File: src/rtl/controller_sequencer.sv
// controller_sequencer: SAP-1 T1-T6 ring counter and opcode decode into the 12-bit control word.
// A halted machine is encoded as the all-zero ring state, so HLT comes straight from the state register.
module controller_sequencer (
    input  logic        CLK,
    input  logic        CLR,
    input  logic [3:0]  instr_in,
    output logic [11:0] con,
    output logic [5:0]  t_state,
    output logic        HLT
);
    typedef enum logic [5:0] {
        HALTED = 6'b000000,
        T1     = 6'b000001,
        T2     = 6'b000010,
        T3     = 6'b000100,
        T4     = 6'b001000,
        T5     = 6'b010000,
        T6     = 6'b100000
    } state_t;

    localparam logic [11:0] IDLE = 12'h3E3;

    state_t state, next;

    always_ff @(posedge CLK) begin
        if (CLR) state <= T1;
        else     state <= next;
    end

    // Execute words depend on the opcode only in T4-T6; fetch words are fixed.
    always_comb begin
        next = state;
        con  = IDLE;
        case (state)
            T1: begin
                con  = 12'h5E3;
                next = T2;
            end
            T2: begin
                con  = 12'hBE3;
                next = T3;
            end
            T3: begin
                con  = 12'h263;
                next = T4;
            end
            T4: begin
                con  = (instr_in <= 4'h2) ? 12'h1A3 : (instr_in == 4'hE) ? 12'h3F2 : IDLE;
                next = (instr_in == 4'hF) ? HALTED : T5;
            end
            T5: begin
                con  = (instr_in == 4'h0) ? 12'h2C3 : (instr_in <= 4'h2) ? 12'h2E1 : IDLE;
                next = T6;
            end
            T6: begin
                con  = (instr_in == 4'h1) ? 12'h3C7 : (instr_in == 4'h2) ? 12'h3CF : IDLE;
                next = T1;
            end
            HALTED: next = HALTED;
            default: next = T1;
        endcase
    end

    assign t_state = state;
    assign HLT     = (state == HALTED);

    // At most one driver on the W bus: Ep, Ei_bar low, Ea, Eu, CE_bar low.
    bus_one_driver: assert property (@(posedge CLK)
        $countones({con[10], ~con[6], con[4], con[2], ~con[8]}) <= 1);
endmodule

File: config.mk
export PLATFORM = asap7
export DESIGN_NAME = controller_sequencer
export DESIGN_NICKNAME = d
export VERILOG_FILES = /design/src/rtl/controller_sequencer.sv
export SDC_FILE = /design/constraint.sdc
export NUM_CORES = 1
export LEC_CHECK = 0
export ABC_AREA = 0
export BUFFER_PORTS_ARGS = -buffer_cell BUFx2_ASAP7_75t_R
export CAP_MARGIN = 25
export CORE_MARGIN = 1
export CORE_UTILIZATION = 54
export CORNER = BC
export DETAILED_ROUTE_END_ITERATION = 12
export PLACE_DENSITY = 0.92
export SLEW_MARGIN = 20
export SYNTH_ARGS = -nofsm -noshare
export SYNTH_HDL_FRONTEND = slang
export SYNTH_SLANG_ARGS = --single-unit
File: constraint.sdc
# times in ps, capacitances in fF
create_clock -name CLK -period 240 [get_ports CLK]
set_input_delay 0 -clock CLK [delete_from_list [all_inputs] [get_ports CLK]]
set_output_delay 0 -clock CLK [all_outputs]
set_load 2 [all_outputs]
---- After elaboration in Yosys (flattened, before gate mapping) ----
Cells that the tools add are included.
word-level totals
  bits in registers ....................... 6
  output and inout port bits .............. 19
  word-level logic and storage cells ...... 23
operators by class
  order comparisons ....................... 1
  eq/ne operators ......................... 10
  muxes and demuxes ....................... 9
  reductions and logical operators ........ 2
operators by type and width
  cell                number
  $pmux 12 s6         1
  $pmux 6 s6          1
  $mux 9              2
  $mux 6              2
  $mux 10             1
  $mux 5              2
  $eq 4x4->1 const B  2
  $eq 6x1->1 const B  1
  $eq 6x2->1 const B  1
  $eq 6x3->1 const B  1
  $eq 6x4->1 const B  1
  $eq 6x5->1 const B  1
  $eq 6x6->1 const B  1
  $logic_not 6->1     1
  $eq 4x1->1 const B  1
  $eq 4x2->1 const B  1
  $le 4x2->1 const B  1
  $logic_not 4->1     1

---- Longest topological paths before layout ----
Gate-level depths: netlist of run 1.
  depth after elaboration ................. 4
  depth in mapped cells ................... 5

---- Worst setup path after synthesis of run 1 ----
OpenSTA, ideal clock, no wires.
  path kind ............................... reg2reg
  start point ............................. register state[1], in the netlist t_state[1]
  end point ............................... register state[4], in the netlist t_state[4]
  library setup time ...................... 15.3 ps
  arrival ................................. 139.0 ps
  required time ........................... 224.7 ps
  slack ................................... 85.7 ps
  stages on the path, launching flop included .. 6
  clock period less this slack ............ 154.3 ps
  cells stage by stage .................... DFFHQNx1 > BUFx3 > AND2x2 > AND4x1 > AO21x1 > AND3x1
on the way
  cells in the longest elaborated chain, start to end .. 2
ends and longest elaborated chain
  item                                line  RTL
  start: declaration                  23    state_t state, next;
  start signal: assignment            27    else state <= next;
  $eq 6x5->1 (tied with other cells)  34    case (state)
  $pmux 6 s6 *                        34
Every way passes the cells marked *; elsewhere a longest branch is shown, timed or not.
A chain may end at the register's enable or synchronous reset.

---- Worst setup path in the final report of run 1 ----
  start point ............................. register state[0], in the netlist t_state[0]
  end point ............................... output con[0]
on the way
  cells in the longest elaborated chain, start to end .. 2
ends and longest elaborated chain
  item                                line  RTL
  $eq 6x6->1 (tied with other cells)  34
  $pmux 12 s6 *                       34
  end: declaration                    7     output logic [11:0] con,
Marks and branches as above.

==> results.md, run 1 <==
* Status: completed
* Nets@finish at 110
* Vias in the first global route at 795
* Max incr delay on CP at 67 ps
* Worst Hold Depth at 4
* Post-Synthesis Cells at 80
* Area Growth Syn to Fin at 24.1%
* Post-cts resize count at 0
* Commonest non-fill, non-tap cell in the layout: BUFx2
* CTS max path bufs at 2
* ANT cells at 0
* Post-CTS Repair Setup Buffers at 0
* M3 Wirelength at 93 um
* Post-synthesis compound-gate area fraction at 0.147
* H-tree Lvls at 1
* RR Startpoint: t_state[0]$_SDFF_PP1_
* Root buf cell: BUFx2
* Reg2reg end: t_state[4]$_SDFF_PP0_
* Clk_skew at 1.12 ps
* DR vias at 814
* Final setup fails at 0
* Final min period at 215 ps
* Pleak at 7.83 nW
* Final HPWL DP at 151 um
* Max-slew violations at 0
* Worst vdd ir at 6890 uV
* Grt ovf at 0
* Port bufs at 24
* Boundary Pins at 25
* Design area at 11.4 um^2
* First-pass GRT wire length at 330 um
* Hold Buf Count CTS at 1
* Mapped Area at 9.20 um^2
* Hold Path End: t_state[5]$_SDFF_PP0_
* TritonRoute pass-1 iters at 2
* Crit Path Max Fanout at 13
* GPL Wtd Cong at 0.487
* Final hold violation count at 0
* Post-Synthesis Net Count at 86
* M4 wire len at 32 um
* Crit path max-delay family: simple AND/OR/NAND/NOR gates
* Crit-path slowest cell: DFFHQNx1
* Layout cell share with drive strength beyond 1 at 0.529
* WP data required at 240 ps
* Max reg flops at 6
* XOR/XNOR Fraction of Synth Area at 0.0697
* Die area at 37.5 um^2
* R2R setup slack at 72 ps
* Post-DR vias/cell at 6.26
* Critical path endpoint category: output port
* Gr usage total at 0.0713
* Starting Density at 0.601
* Final design utilization at 0.746
* Hold path startpoint: CLR
* Core Region at 15.3 um^2
* Worst EP arrival at 215 ps
* Main combinational cell family by area after synthesis: simple AND/OR/NAND/NOR gates
* Setup TNS at 0 ps
* Pin count of the biggest net entering global routing at 14
* Max Fclk at 4650 MHz
* Die Span X at 6.13 um
* Buf/Inv on CP at 2
* Post-synthesis adder-cell area fraction at 0.0285
* Routed WL at 200 um
* Sequential fraction of the synthesis area at 0.190
* Initial DRC count at 6
* Later-pin clock latency in the skew report at 27 ps
* Row count at 14
* DRT M2 WL at 63 um
* Worst-Margin Slew at 73.7 ps
* CTS tree: done
* Unrepaired setup endpoints after global routing: no
* Placed Area at 11.1 um^2
* Maximum capacitance violations at 0
* Antenna viol nets, final at 0
* Max-Slew Margin vs Limit at 0.770
* #FFs+latches synth at 6
* Worst-path cell chain: AND4x2, AND3x2, AND5x2, INVx3, BUFx2
* Hold Path Class: in2reg
* Synth cell types at 30
* Avg Cell Area, Syn at 0.115 um^2
* R2R depth at 4
* Die Span Y at 6.13 um
* Commonest non-fill, non-tap cells in the layout: 28 x BUFx2, 12 x INVx1, 8 x AND2x2
* DR WL/cell at 1.54 um
* Critical path class: reg2out
* Simple-gate share of the synthesized area at 0.423
* Number of remaining DRC errors at 0
* Period utilisation layout at 0.896
* Synth warn at 1
* Worst setup SP type: flip-flop
* CTS Buf Count at 3
* Power Density at 26800 nW/um^2
* Clock sinks at 6
* Final Total Pwr at 0.000306 W
* Clock transition at path regs at 10 ps
-- how the worst max path moves through the flow --
| stage | from | to | slack, ps | cells after the start |
|---|---|---|---|---|
| finish | t_state[0]$_SDFF_PP1_ | con[0] | 25 | 5 |
| global route | t_state[0]$_SDFF_PP1_ | con[0] | 19 | 5 |
| CTS | t_state[0]$_SDFF_PP1_ | con[0] | 27 | 5 |
| detailed placement | t_state[0]$_SDFF_PP1_ | con[0] | 57 | 5 |
| global placement | t_state[0]$_SDFF_PP1_ | con[0] | 60 | 5 |
| floorplan | t_state[1]$_SDFF_PP0_ | t_state[4]$_SDFF_PP0_ | 86 | 5 |
-- cell type report --
class | count | area (um^2)
Timing Repair Buffer | 25 | 1.82
Tap cell | 28 | 0.816
Fill cell | 91 | 3.89
Sequential cell | 6 | 1.75
Clock buffer | 3 | 0.219
Inverter | 14 | 0.656
Multi-Input combinational cell | 54 | 6.15
-- worst register-to-register path, stage by stage, from the launching register on --
cell      delay [ps]
DFFHQNx1          67
MAJx2             31
AND4x1            22
AO21x1            20
AND3x1            20
-- layer usage --
layer | GRT usage | vias up | share of wire
M3 | 0.131 | 63 | 0.47
M2 | 0.148 | 415 | 0.32
M7 | 0 | - | 0
M5 | 0.0303 | 0 | 0.055
M6 | 0 | 0 | 0
M1 | - | 321 | -
M4 | 0.0425 | 15 | 0.16
-- kinds of logic after synthesis --
logic type | Yosys count
DFF | 6
buffers and inverters | 20
adders and majority gates | 2
xor gates and xnor gates | 4
AOI/OAI and AO/OA | 10
and+or+nand+nor | 38
-- Yosys cell counts, drive strengths merged --
master / instances / area (um^2)
AND2: 9 / 0.846
OA21: 2 / 0.204
OR3: 1 / 0.0875
XOR2: 4 / 0.642
INV: 14 / 0.656
DFFHQN: 6 / 1.75
NAND3: 1 / 0.160
AND3: 8 / 0.714
AO31: 1 / 0.233
AO21: 2 / 0.175
BUF: 6 / 0.642
AO32: 1 / 0.117
OA211: 1 / 0.117
OR2: 1 / 0.0875
AND5: 3 / 0.525
AND4: 8 / 0.831
OA31: 1 / 0.219
OR4: 2 / 0.204
NAND2: 3 / 0.262
MAJ: 2 / 0.262
OAI21: 1 / 0.117
AOI211: 1 / 0.175
NOR2: 2 / 0.175
-- where the power goes --
group / internal, W / switching [W] / leakage, nW
sequential: 0.0000522 / 0.0000261 / 0.973
clock: 0.0000166 / 0.0000152 / 0.130
combinational: 0.000111 / 0.0000856 / 6.73
total: 0.000179 / 0.000127 / 7.83
-- through the flow --
stage | setup slack [ps] | cells | hold slack [ps]
2_1_floorplan | 85.7 | 80 | 6.34
4_1_cts | 26.6 | 130 | 2.12
3_3_place_gp | 59.7 | 126 | 19.7
3_5_place_dp | 56.9 | 126 | 20.1
6_report | 24.9 | 130 | 3.32
5_1_grt | 19.1 | 130 | 1.78
(Power assumes the default switching activity.)
==> run 2, diff against run 1 <==
--- a/config.mk
+++ b/config.mk
@@ -12,7 +12,7 @@
 export CORE_UTILIZATION = 54
 export CORNER = BC
 export DETAILED_ROUTE_END_ITERATION = 12
-export PLACE_DENSITY = 0.92
+export PLACE_DENSITY = 0.85
 export SLEW_MARGIN = 20
 export SYNTH_ARGS = -nofsm -noshare
 export SYNTH_HDL_FRONTEND = slang
==> run 2 against run 1 <==
Net effect: sequential power barely moved; final area unchanged; hold slack improved by 0.82 ps; worst setup slack better by 2.0 ps; global-route usage is 0.23 points higher; total power is 0.24% lower; cell count unchanged; critical path depth unchanged; die area unchanged; count of clock-buffer cells in the layout unchanged; largest cell class unchanged; largest power group unchanged.
==> results.md, run 2 (synthesis results as in run 1) <==
* Vias in the first global route at 772 (-2.9%)
* Max Fclk at 4690 MHz (+0.92%)
* Clk pwr share at 0.099 (-0.005)
* ANT cells at 0 (unchanged)
* CTS Buf Count at 3 (unchanged)
* Final hold violation count at 0 (unchanged)
* Finished Layout Cells at 130 (unchanged)
* Crit Path Max Fanout at 13 (unchanged)
* Worst-Margin Slew at 74.6 ps (+0.834 ps)
* M3 Wirelength at 93 um (unchanged)
* Crit-path slowest cell: DFFHQNx1
* Layout filler cell count at 95 (+4.4%)
* Antenna viol nets, final at 0 (unchanged)
* Max-Slew Margin vs Limit at 0.767 (-0.00261)
* Number of remaining DRC errors at 0 (unchanged)
* Clk_skew at 1.01 ps (-0.117 ps)
* Critical path endpoint category: output port
* Critical path class: reg2out
* Total placed cells including tap cells at 126 (unchanged)
* First-pass GRT wire length at 335 um (+1.5%)
* Worst-path cell chain: AND4x2, AND3x2, AND5x2, INVx3, BUFx2
* Post-cts resize count at 0 (unchanged)
* NetSw at 0.000126 W (-0.62%)
* WP data required at 240 ps (about the same)
* Worst setup SP type: flip-flop
* Max reg flops at 6 (unchanged)
* Maximum capacitance violations at 0 (unchanged)
* Routed WL at 199 um (-0.50%)
* DR vias at 796 (-2.2%)
* Row count at 14 (unchanged)
* Worst vdd ir at 6420 uV (-6.8%)
* Layout cell share with drive strength beyond 1 at 0.529 (unchanged)
* Root buf cell: BUFx2
* Unrepaired setup endpoints after global routing: no
* Setup TNS at 0 ps (unchanged)
* Period utilisation layout at 0.888 (-0.00817)
* Post-DR vias/cell at 6.12 (-2.2%)
* Comb pwr share at 0.645 (+0.005)
* Boundary Pins at 25 (unchanged)
* Gr usage total at 0.0736 (+0.00230)
* Die Span Y at 6.13 um (unchanged)
* R2R setup slack at 71 ps (about the same)
* Reg area at 1.75 um^2 (unchanged)
* Later-pin clock latency in the skew report at 26 ps (about the same)
* Post-CTS Repair Setup Buffers at 0 (unchanged)
* Clock sinks at 6 (unchanged)
* GPL Wtd Cong at 0.517 (+6.2%)
* Max-slew violations at 0 (unchanged)
* Hold Path Class: in2reg
* Hold Buf Count CTS at 1 (unchanged)
* Nets@finish at 110 (unchanged)
* M4 wire len at 15 um (-53%)
* P_int at 0.000179 W (about the same)
* Final min period at 213 ps (-1.96 ps)
* Starting Density at 0.601 (unchanged)
* Die Span X at 6.13 um (unchanged)
* Multi-input gate area at 6.15 um^2 (unchanged)
* Die area at 37.5 um^2 (unchanged)
* Pleak at 7.83 nW (unchanged)
* Pin count of the biggest net entering global routing at 14 (unchanged)
* Initial DRC count at 24 (+18)
* Port bufs at 24 (unchanged)
* Area Growth Syn to Fin at 24.1% (unchanged)
* TritonRoute pass-1 iters at 3 (+1)
* Status: completed
* Worst EP arrival at 213 ps (-2 ps)
* H-tree Lvls at 1 (unchanged)
* Core Region at 15.3 um^2 (unchanged)
* Switching share of total power at 0.413 (-0.00156)
* Commonest non-fill, non-tap cell in the layout: BUFx2
* Commonest non-fill, non-tap cells in the layout: 28 x BUFx2, 12 x INVx1, 8 x AND2x2
* Power Density at 26800 nW/um^2 (-0.24%)
* DRT M2 WL at 76 um (+21%)
* CTS max path bufs at 2 (unchanged)
* Final HPWL DP at 158 um (+4.4%)
* Final setup fails at 0 (unchanged)
* Grt ovf at 0 (unchanged)
* CTS tree: done
* Flop pwr share at 0.257 (about the same)
* Max incr delay on CP at 67 ps (about the same)
* Clock transition at path regs at 9 ps (about the same)
* DR WL/cell at 1.53 um (-0.50%)
[run 2: power groups by stage]
stage	combinational [W]	clock (W)	sequential [W]
2_1_floorplan	0.000175	0	0.0000588
3_3_place_gp	0.000195	0	0.0000781
3_5_place_dp	0.000196	0	0.0000786
4_1_cts	0.000197	0.0000301	0.0000778
5_1_grt	0.000205	0.0000319	0.0000794
6_report	0.000197	0.0000302	0.0000784
[run 2: area by class of cell]
| cell class | count | area share |
|---|---|---|
| clock buffer | 3 | 0.0192 |
| inverter | 14 | 0.0575 |
| multi-input combinational | 54 | 0.539 |
| sequential | 6 | 0.153 |
| tap | 28 | 0.0715 |
| timing repair buffer | 25 | 0.160 |
[run 2: worst paths after layout]
check,cells after the start,from,endpoint
max reg2reg,4,t_state[0]$_SDFF_PP1_,t_state[4]$_SDFF_PP0_
min reg2reg,2,t_state[2]$_SDFF_PP0_,t_state[4]$_SDFF_PP0_
min,4,CLR,t_state[5]$_SDFF_PP0_
max,5,t_state[0]$_SDFF_PP1_,con[0]
[run 2: worst max-delay path: cells and delay by family, from the launching register on]
| family | cells | cell delay (ps) |
|---|---|---|
| buffers and inverters | 2 | 19 |
| AND/OR/NAND/NOR | 3 | 100 |
| flip-flops | 1 | 67 |
[run 2: metrics by stage]
step / setup WS (ps) / utilization / area (um^2) / hold WS (ps) / power, W
floorplan: 85.7 / - / 9.20 / 6.34 / 0.000234
global placement: 59.2 / 0.727 / 11.1 / 18.9 / 0.000273
detailed placement: 57.5 / 0.727 / 11.1 / 19.3 / 0.000275
CTS: 28.1 / 0.746 / 11.4 / 3.59 / 0.000305
global route: 22.9 / 0.746 / 11.4 / 3.58 / 0.000316
finish: 26.9 / 0.746 / 11.4 / 4.14 / 0.000306
[run 2: metal layers]
metal / share of wire / vias to the layer above / global-route usage
M2: 0.38 / 412 / 0.159
M7: 0 / - / 0
M5: 0.075 / 0 / 0.0413
M1: - / 321 / -
M6: 0 / 0 / 0
M3: 0.47 / 45 / 0.139
M4: 0.075 / 18 / 0.0224
==> run 3, diff against run 2 <==
--- a/config.mk
+++ b/config.mk
@@ -5,14 +5,14 @@
 export SDC_FILE = /design/constraint.sdc
 export NUM_CORES = 1
 export LEC_CHECK = 0
-export ABC_AREA = 0
+export ABC_AREA = 1
 export BUFFER_PORTS_ARGS = -buffer_cell BUFx2_ASAP7_75t_R
 export CAP_MARGIN = 25
 export CORE_MARGIN = 1
-export CORE_UTILIZATION = 54
+export CORE_UTILIZATION = 53
 export CORNER = BC
 export DETAILED_ROUTE_END_ITERATION = 12
-export PLACE_DENSITY = 0.85
+export PLACE_DENSITY = 0.84
 export SLEW_MARGIN = 20
 export SYNTH_ARGS = -nofsm -noshare
 export SYNTH_HDL_FRONTEND = slang
==> run 3 against run 2 <==
Net effect: register-to-register slack better by 14 ps; sequential cell count unchanged; hold slack got worse by 1.8 ps; critical path depth increased by 3; via count decreased by 6.9%; worst setup slack gained 7.8 ps; count of clock-buffer cells in the layout unchanged; global-route usage fell by 0.95 points; sequential share of layout area is 0.51 points lower; highest routed layer unchanged; routed wire length down 12%; combinational power grew 10%; total power increased by 3.0%.
==> results.md, run 3 <==
* Status: completed
* Boundary Pins at 25 (unchanged)
* P_int at 0.000157 W (-12%)
* Buf/Inv on CP at 1 (-1)
* Max-Slew Margin vs Limit at 0.838 (+0.0713)
* R2R depth at 6 (+2)
* Ys flop type: DFFHQNx1
* Vias in the first global route at 684 (-11%)
* DR WL/cell at 1.26 um (-18%)
* NetSw at 0.000157 W (+25%)
* Worst-path cell chain: NAND2x2, NOR2x2, NAND2x1, NAND2x1, NOR2x2, AOI21x1, NAND2x1, BUFx2
* H-tree Lvls at 1 (unchanged)
* Hold Path Class: in2reg
* Later-pin clock latency in the skew report at 27 ps (about the same)
* Yosys top cell by area: DFFHQNx1
* Nets@finish at 119 (+8.2%)
* Final HPWL DP at 157 um (-0.51%)
* Synth async-reset ratio at 0 (unchanged)
* Hold Path End: t_state[0]$_SDFF_PP1_
* Max reg flops at 6 (unchanged)
* Row count at 14 (unchanged)
* TritonRoute pass-1 iters at 2 (-1)
* Top-count cell post-synth: NAND2x1
* Commonest non-fill, non-tap cells in the layout: 29 x BUFx2, 13 x NAND2x1, 11 x INVx1, 11 x NOR2x1
* #FFs+latches synth at 6 (unchanged)
* Post-cts resize count at 0 (unchanged)
* Area Growth Syn to Fin at 33.0%
* CTS tree: done
* Critical path class: reg2out
* Worst vdd ir at 7690 uV (+20%)
* Die area at 37.1 um^2 (-1.1%)
* Most frequent cells after synthesis: 13 x NAND2x1, 11 x INVx1, 11 x NOR2x1
* Flop pwr share at 0.212 (-0.045)
* Port bufs at 24 (unchanged)
* Clk pwr share at 0.098 (about the same)
* Crit Path Max Fanout at 4 (-9)
* Comb pwr share at 0.690 (+0.045)
* Synth area leaders: DFFHQNx1 20%, NAND2x1 13%, NOR2x1 11%, NAND2x2 8.2%, NOR2x2 6.6%
* Critical path endpoint category: output port
* Pin count of the biggest net entering global routing at 5 (-9)
* Post-DR vias/cell at 5.33 (-13%)
* Period utilisation layout at 0.856 (-0.0323)
* Antenna viol nets, final at 0 (unchanged)
* Switching share of total power at 0.500 (+0.0870)
* Final min period at 205 ps (-7.75 ps)
* Most used cell, CP: NAND2x1
* R2R setup slack at 85 ps (+14 ps)
* Crit path max-delay family: simple AND/OR/NAND/NOR gates
* Maximum capacitance violations at 0 (unchanged)
* Post-Synthesis Cells at 82 (+2.5%)
* Routed WL at 175 um (-12%)
* Grt ovf at 0 (unchanged)
* First-pass GRT wire length at 285 um (-15%)
* Avg Cell Area, Syn at 0.108 um^2 (-5.8%)
* Starting Density at 0.580 (-0.0210)
* Final Total Pwr at 0.000315 W (+3.0%)
* ANT cells at 0 (unchanged)
* Crit. path cell count at 8 (+3)
* Reg2reg end: t_state[4]$_SDFF_PP0_
* Worst EP arrival at 205 ps (-8 ps)
* Worst setup SP type: flip-flop
* Clk_skew at 1.48 ps (+0.471 ps)
* Worst Hold Depth at 4 (unchanged)
* Max-slew violations at 0 (unchanged)
* RR Startpoint: t_state[5]$_SDFF_PP0_
* DR vias at 741 (-6.9%)
* Final hold violation count at 0 (unchanged)
* Sequential fraction of the synthesis area at 0.197 (+0.00687)
* Gr usage total at 0.0641 (-0.00949)
* Pleak at 7.74 nW (-1.2%)
* Root buf cell: BUFx2
* GPL Wtd Cong at 0.473 (-8.5%)
* CTS max path bufs at 2 (unchanged)
* Setup TNS at 0 ps (unchanged)
* Mapped Area at 8.88 um^2 (-3.5%)
* Power Density at 26700 nW/um^2 (-0.46%)
* Clock transition at path regs at 10 ps (about the same)
* Final setup fails at 0 (unchanged)
* Synth warn at 1 (unchanged)
* Die Span X at 6.09 um (-0.55%)
* WP data required at 240 ps (about the same)
* Clock sinks at 6 (unchanged)
* Layout cell share with drive strength beyond 1 at 0.468 (-0.0609)
* CTS Buf Count at 3 (unchanged)
* Post-Synthesis Net Count at 88 (+2.3%)
* Max Fclk at 4870 MHz (+3.8%)
* Commonest non-fill, non-tap cell in the layout: BUFx2
* Initial DRC count at 3 (-88%)
* Die Span Y at 6.09 um (-0.55%)
* Hold path startpoint: CLR
* Synth cell types at 19 (-37%)
* Crit-path slowest cell: DFFHQNx1
* Number of remaining DRC errors at 0 (unchanged)
* Unrepaired setup endpoints after global routing: no
* Worst-Margin Slew at 51.7 ps (-22.8 ps)
* Core Region at 15.3 um^2 (unchanged)
* Yosys top cell area share at 0.197 (+0.00687)
* Max incr delay on CP at 55 ps (-12 ps)
-- run 3: worst register-to-register path, stage delays in order (launching register included) --
cell and delay (ps):
DFFHQNx1 57, NAND2x2 20, NOR2x2 14, OAI21x1 13, NAND2x1 16, OAI21x1 14
NOR2x1 10
-- run 3: worst max path at each step --
stage | start | to | slack, ps
finish | t_state[5]$_SDFF_PP0_ | con[9] | 35
detailed placement | t_state[5]$_SDFF_PP0_ | con[9] | 66
global placement | t_state[0]$_SDFF_PP1_ | con[9] | 71
global route | t_state[5]$_SDFF_PP0_ | con[9] | 29
floorplan | t_state[5]$_SDFF_PP0_ | con[6] | 88
CTS | t_state[5]$_SDFF_PP0_ | con[9] | 36
-- run 3: repair_timing --
item                       4_1_cts  5_1_grt
hold buffers                     2        0
setup endpoints to repair        0        0
hold endpoints to repair         6        0
setup buffers                    0        0
-- run 3: power by group through the flow --
stage | clock network, W | logic [W] | registers [W]
6_report | 0.0000309 | 0.000217 | 0.0000666
5_1_grt | 0.0000323 | 0.000226 | 0.0000672
3_3_place_gp | 0 | 0.000216 | 0.0000674
2_1_floorplan | 0 | 0.000165 | 0.0000669
4_1_cts | 0.0000312 | 0.000219 | 0.0000667
3_5_place_dp | 0 | 0.000217 | 0.0000678
-- run 3: final cells by class --
class	instances	area, um^2
timing repair buffer	26	1.90
inverter	18	0.933
fill	86	3.50
clock buffer	3	0.219
tap	28	0.816
sequential	6	1.75
multi-input combinational	58	6.20
-- run 3: logic make-up (layout without fill, tap and decap cells) --
family | count (synthesis) | after routing | synth area share
AO/OA/AOI/OAI | 10 | 10 | 0.131
buffers and inverters | 18 | 47 | 0.105
flip-flops | 6 | 6 | 0.197
AND/OR/NAND/NOR | 48 | 48 | 0.567
-- run 3: metal layers --
metal / GRT usage / vias up / routed length [um]
M7: 0 / - / 0
M1: - / 306 / -
M3: 0.138 / 49 / 90
M4: 0.0319 / 23 / 15
M6: 0 / 0 / 0
M5: 0.0328 / 0 / 12
M2: 0.110 / 363 / 56
-- run 3: through the flow --
stage	hold WS [ps]	instances	utilization	instance area, um^2	setup WS, ps
2_1_floorplan	-3.60	82	-	8.88	87.8
3_3_place_gp	13.0	134	0.748	11.4	71.2
3_5_place_dp	12.5	134	0.748	11.4	66.2
4_1_cts	2.22	139	0.771	11.8	36.3
5_1_grt	3.23	139	0.771	11.8	28.9
6_report	2.39	139	0.771	11.8	34.6
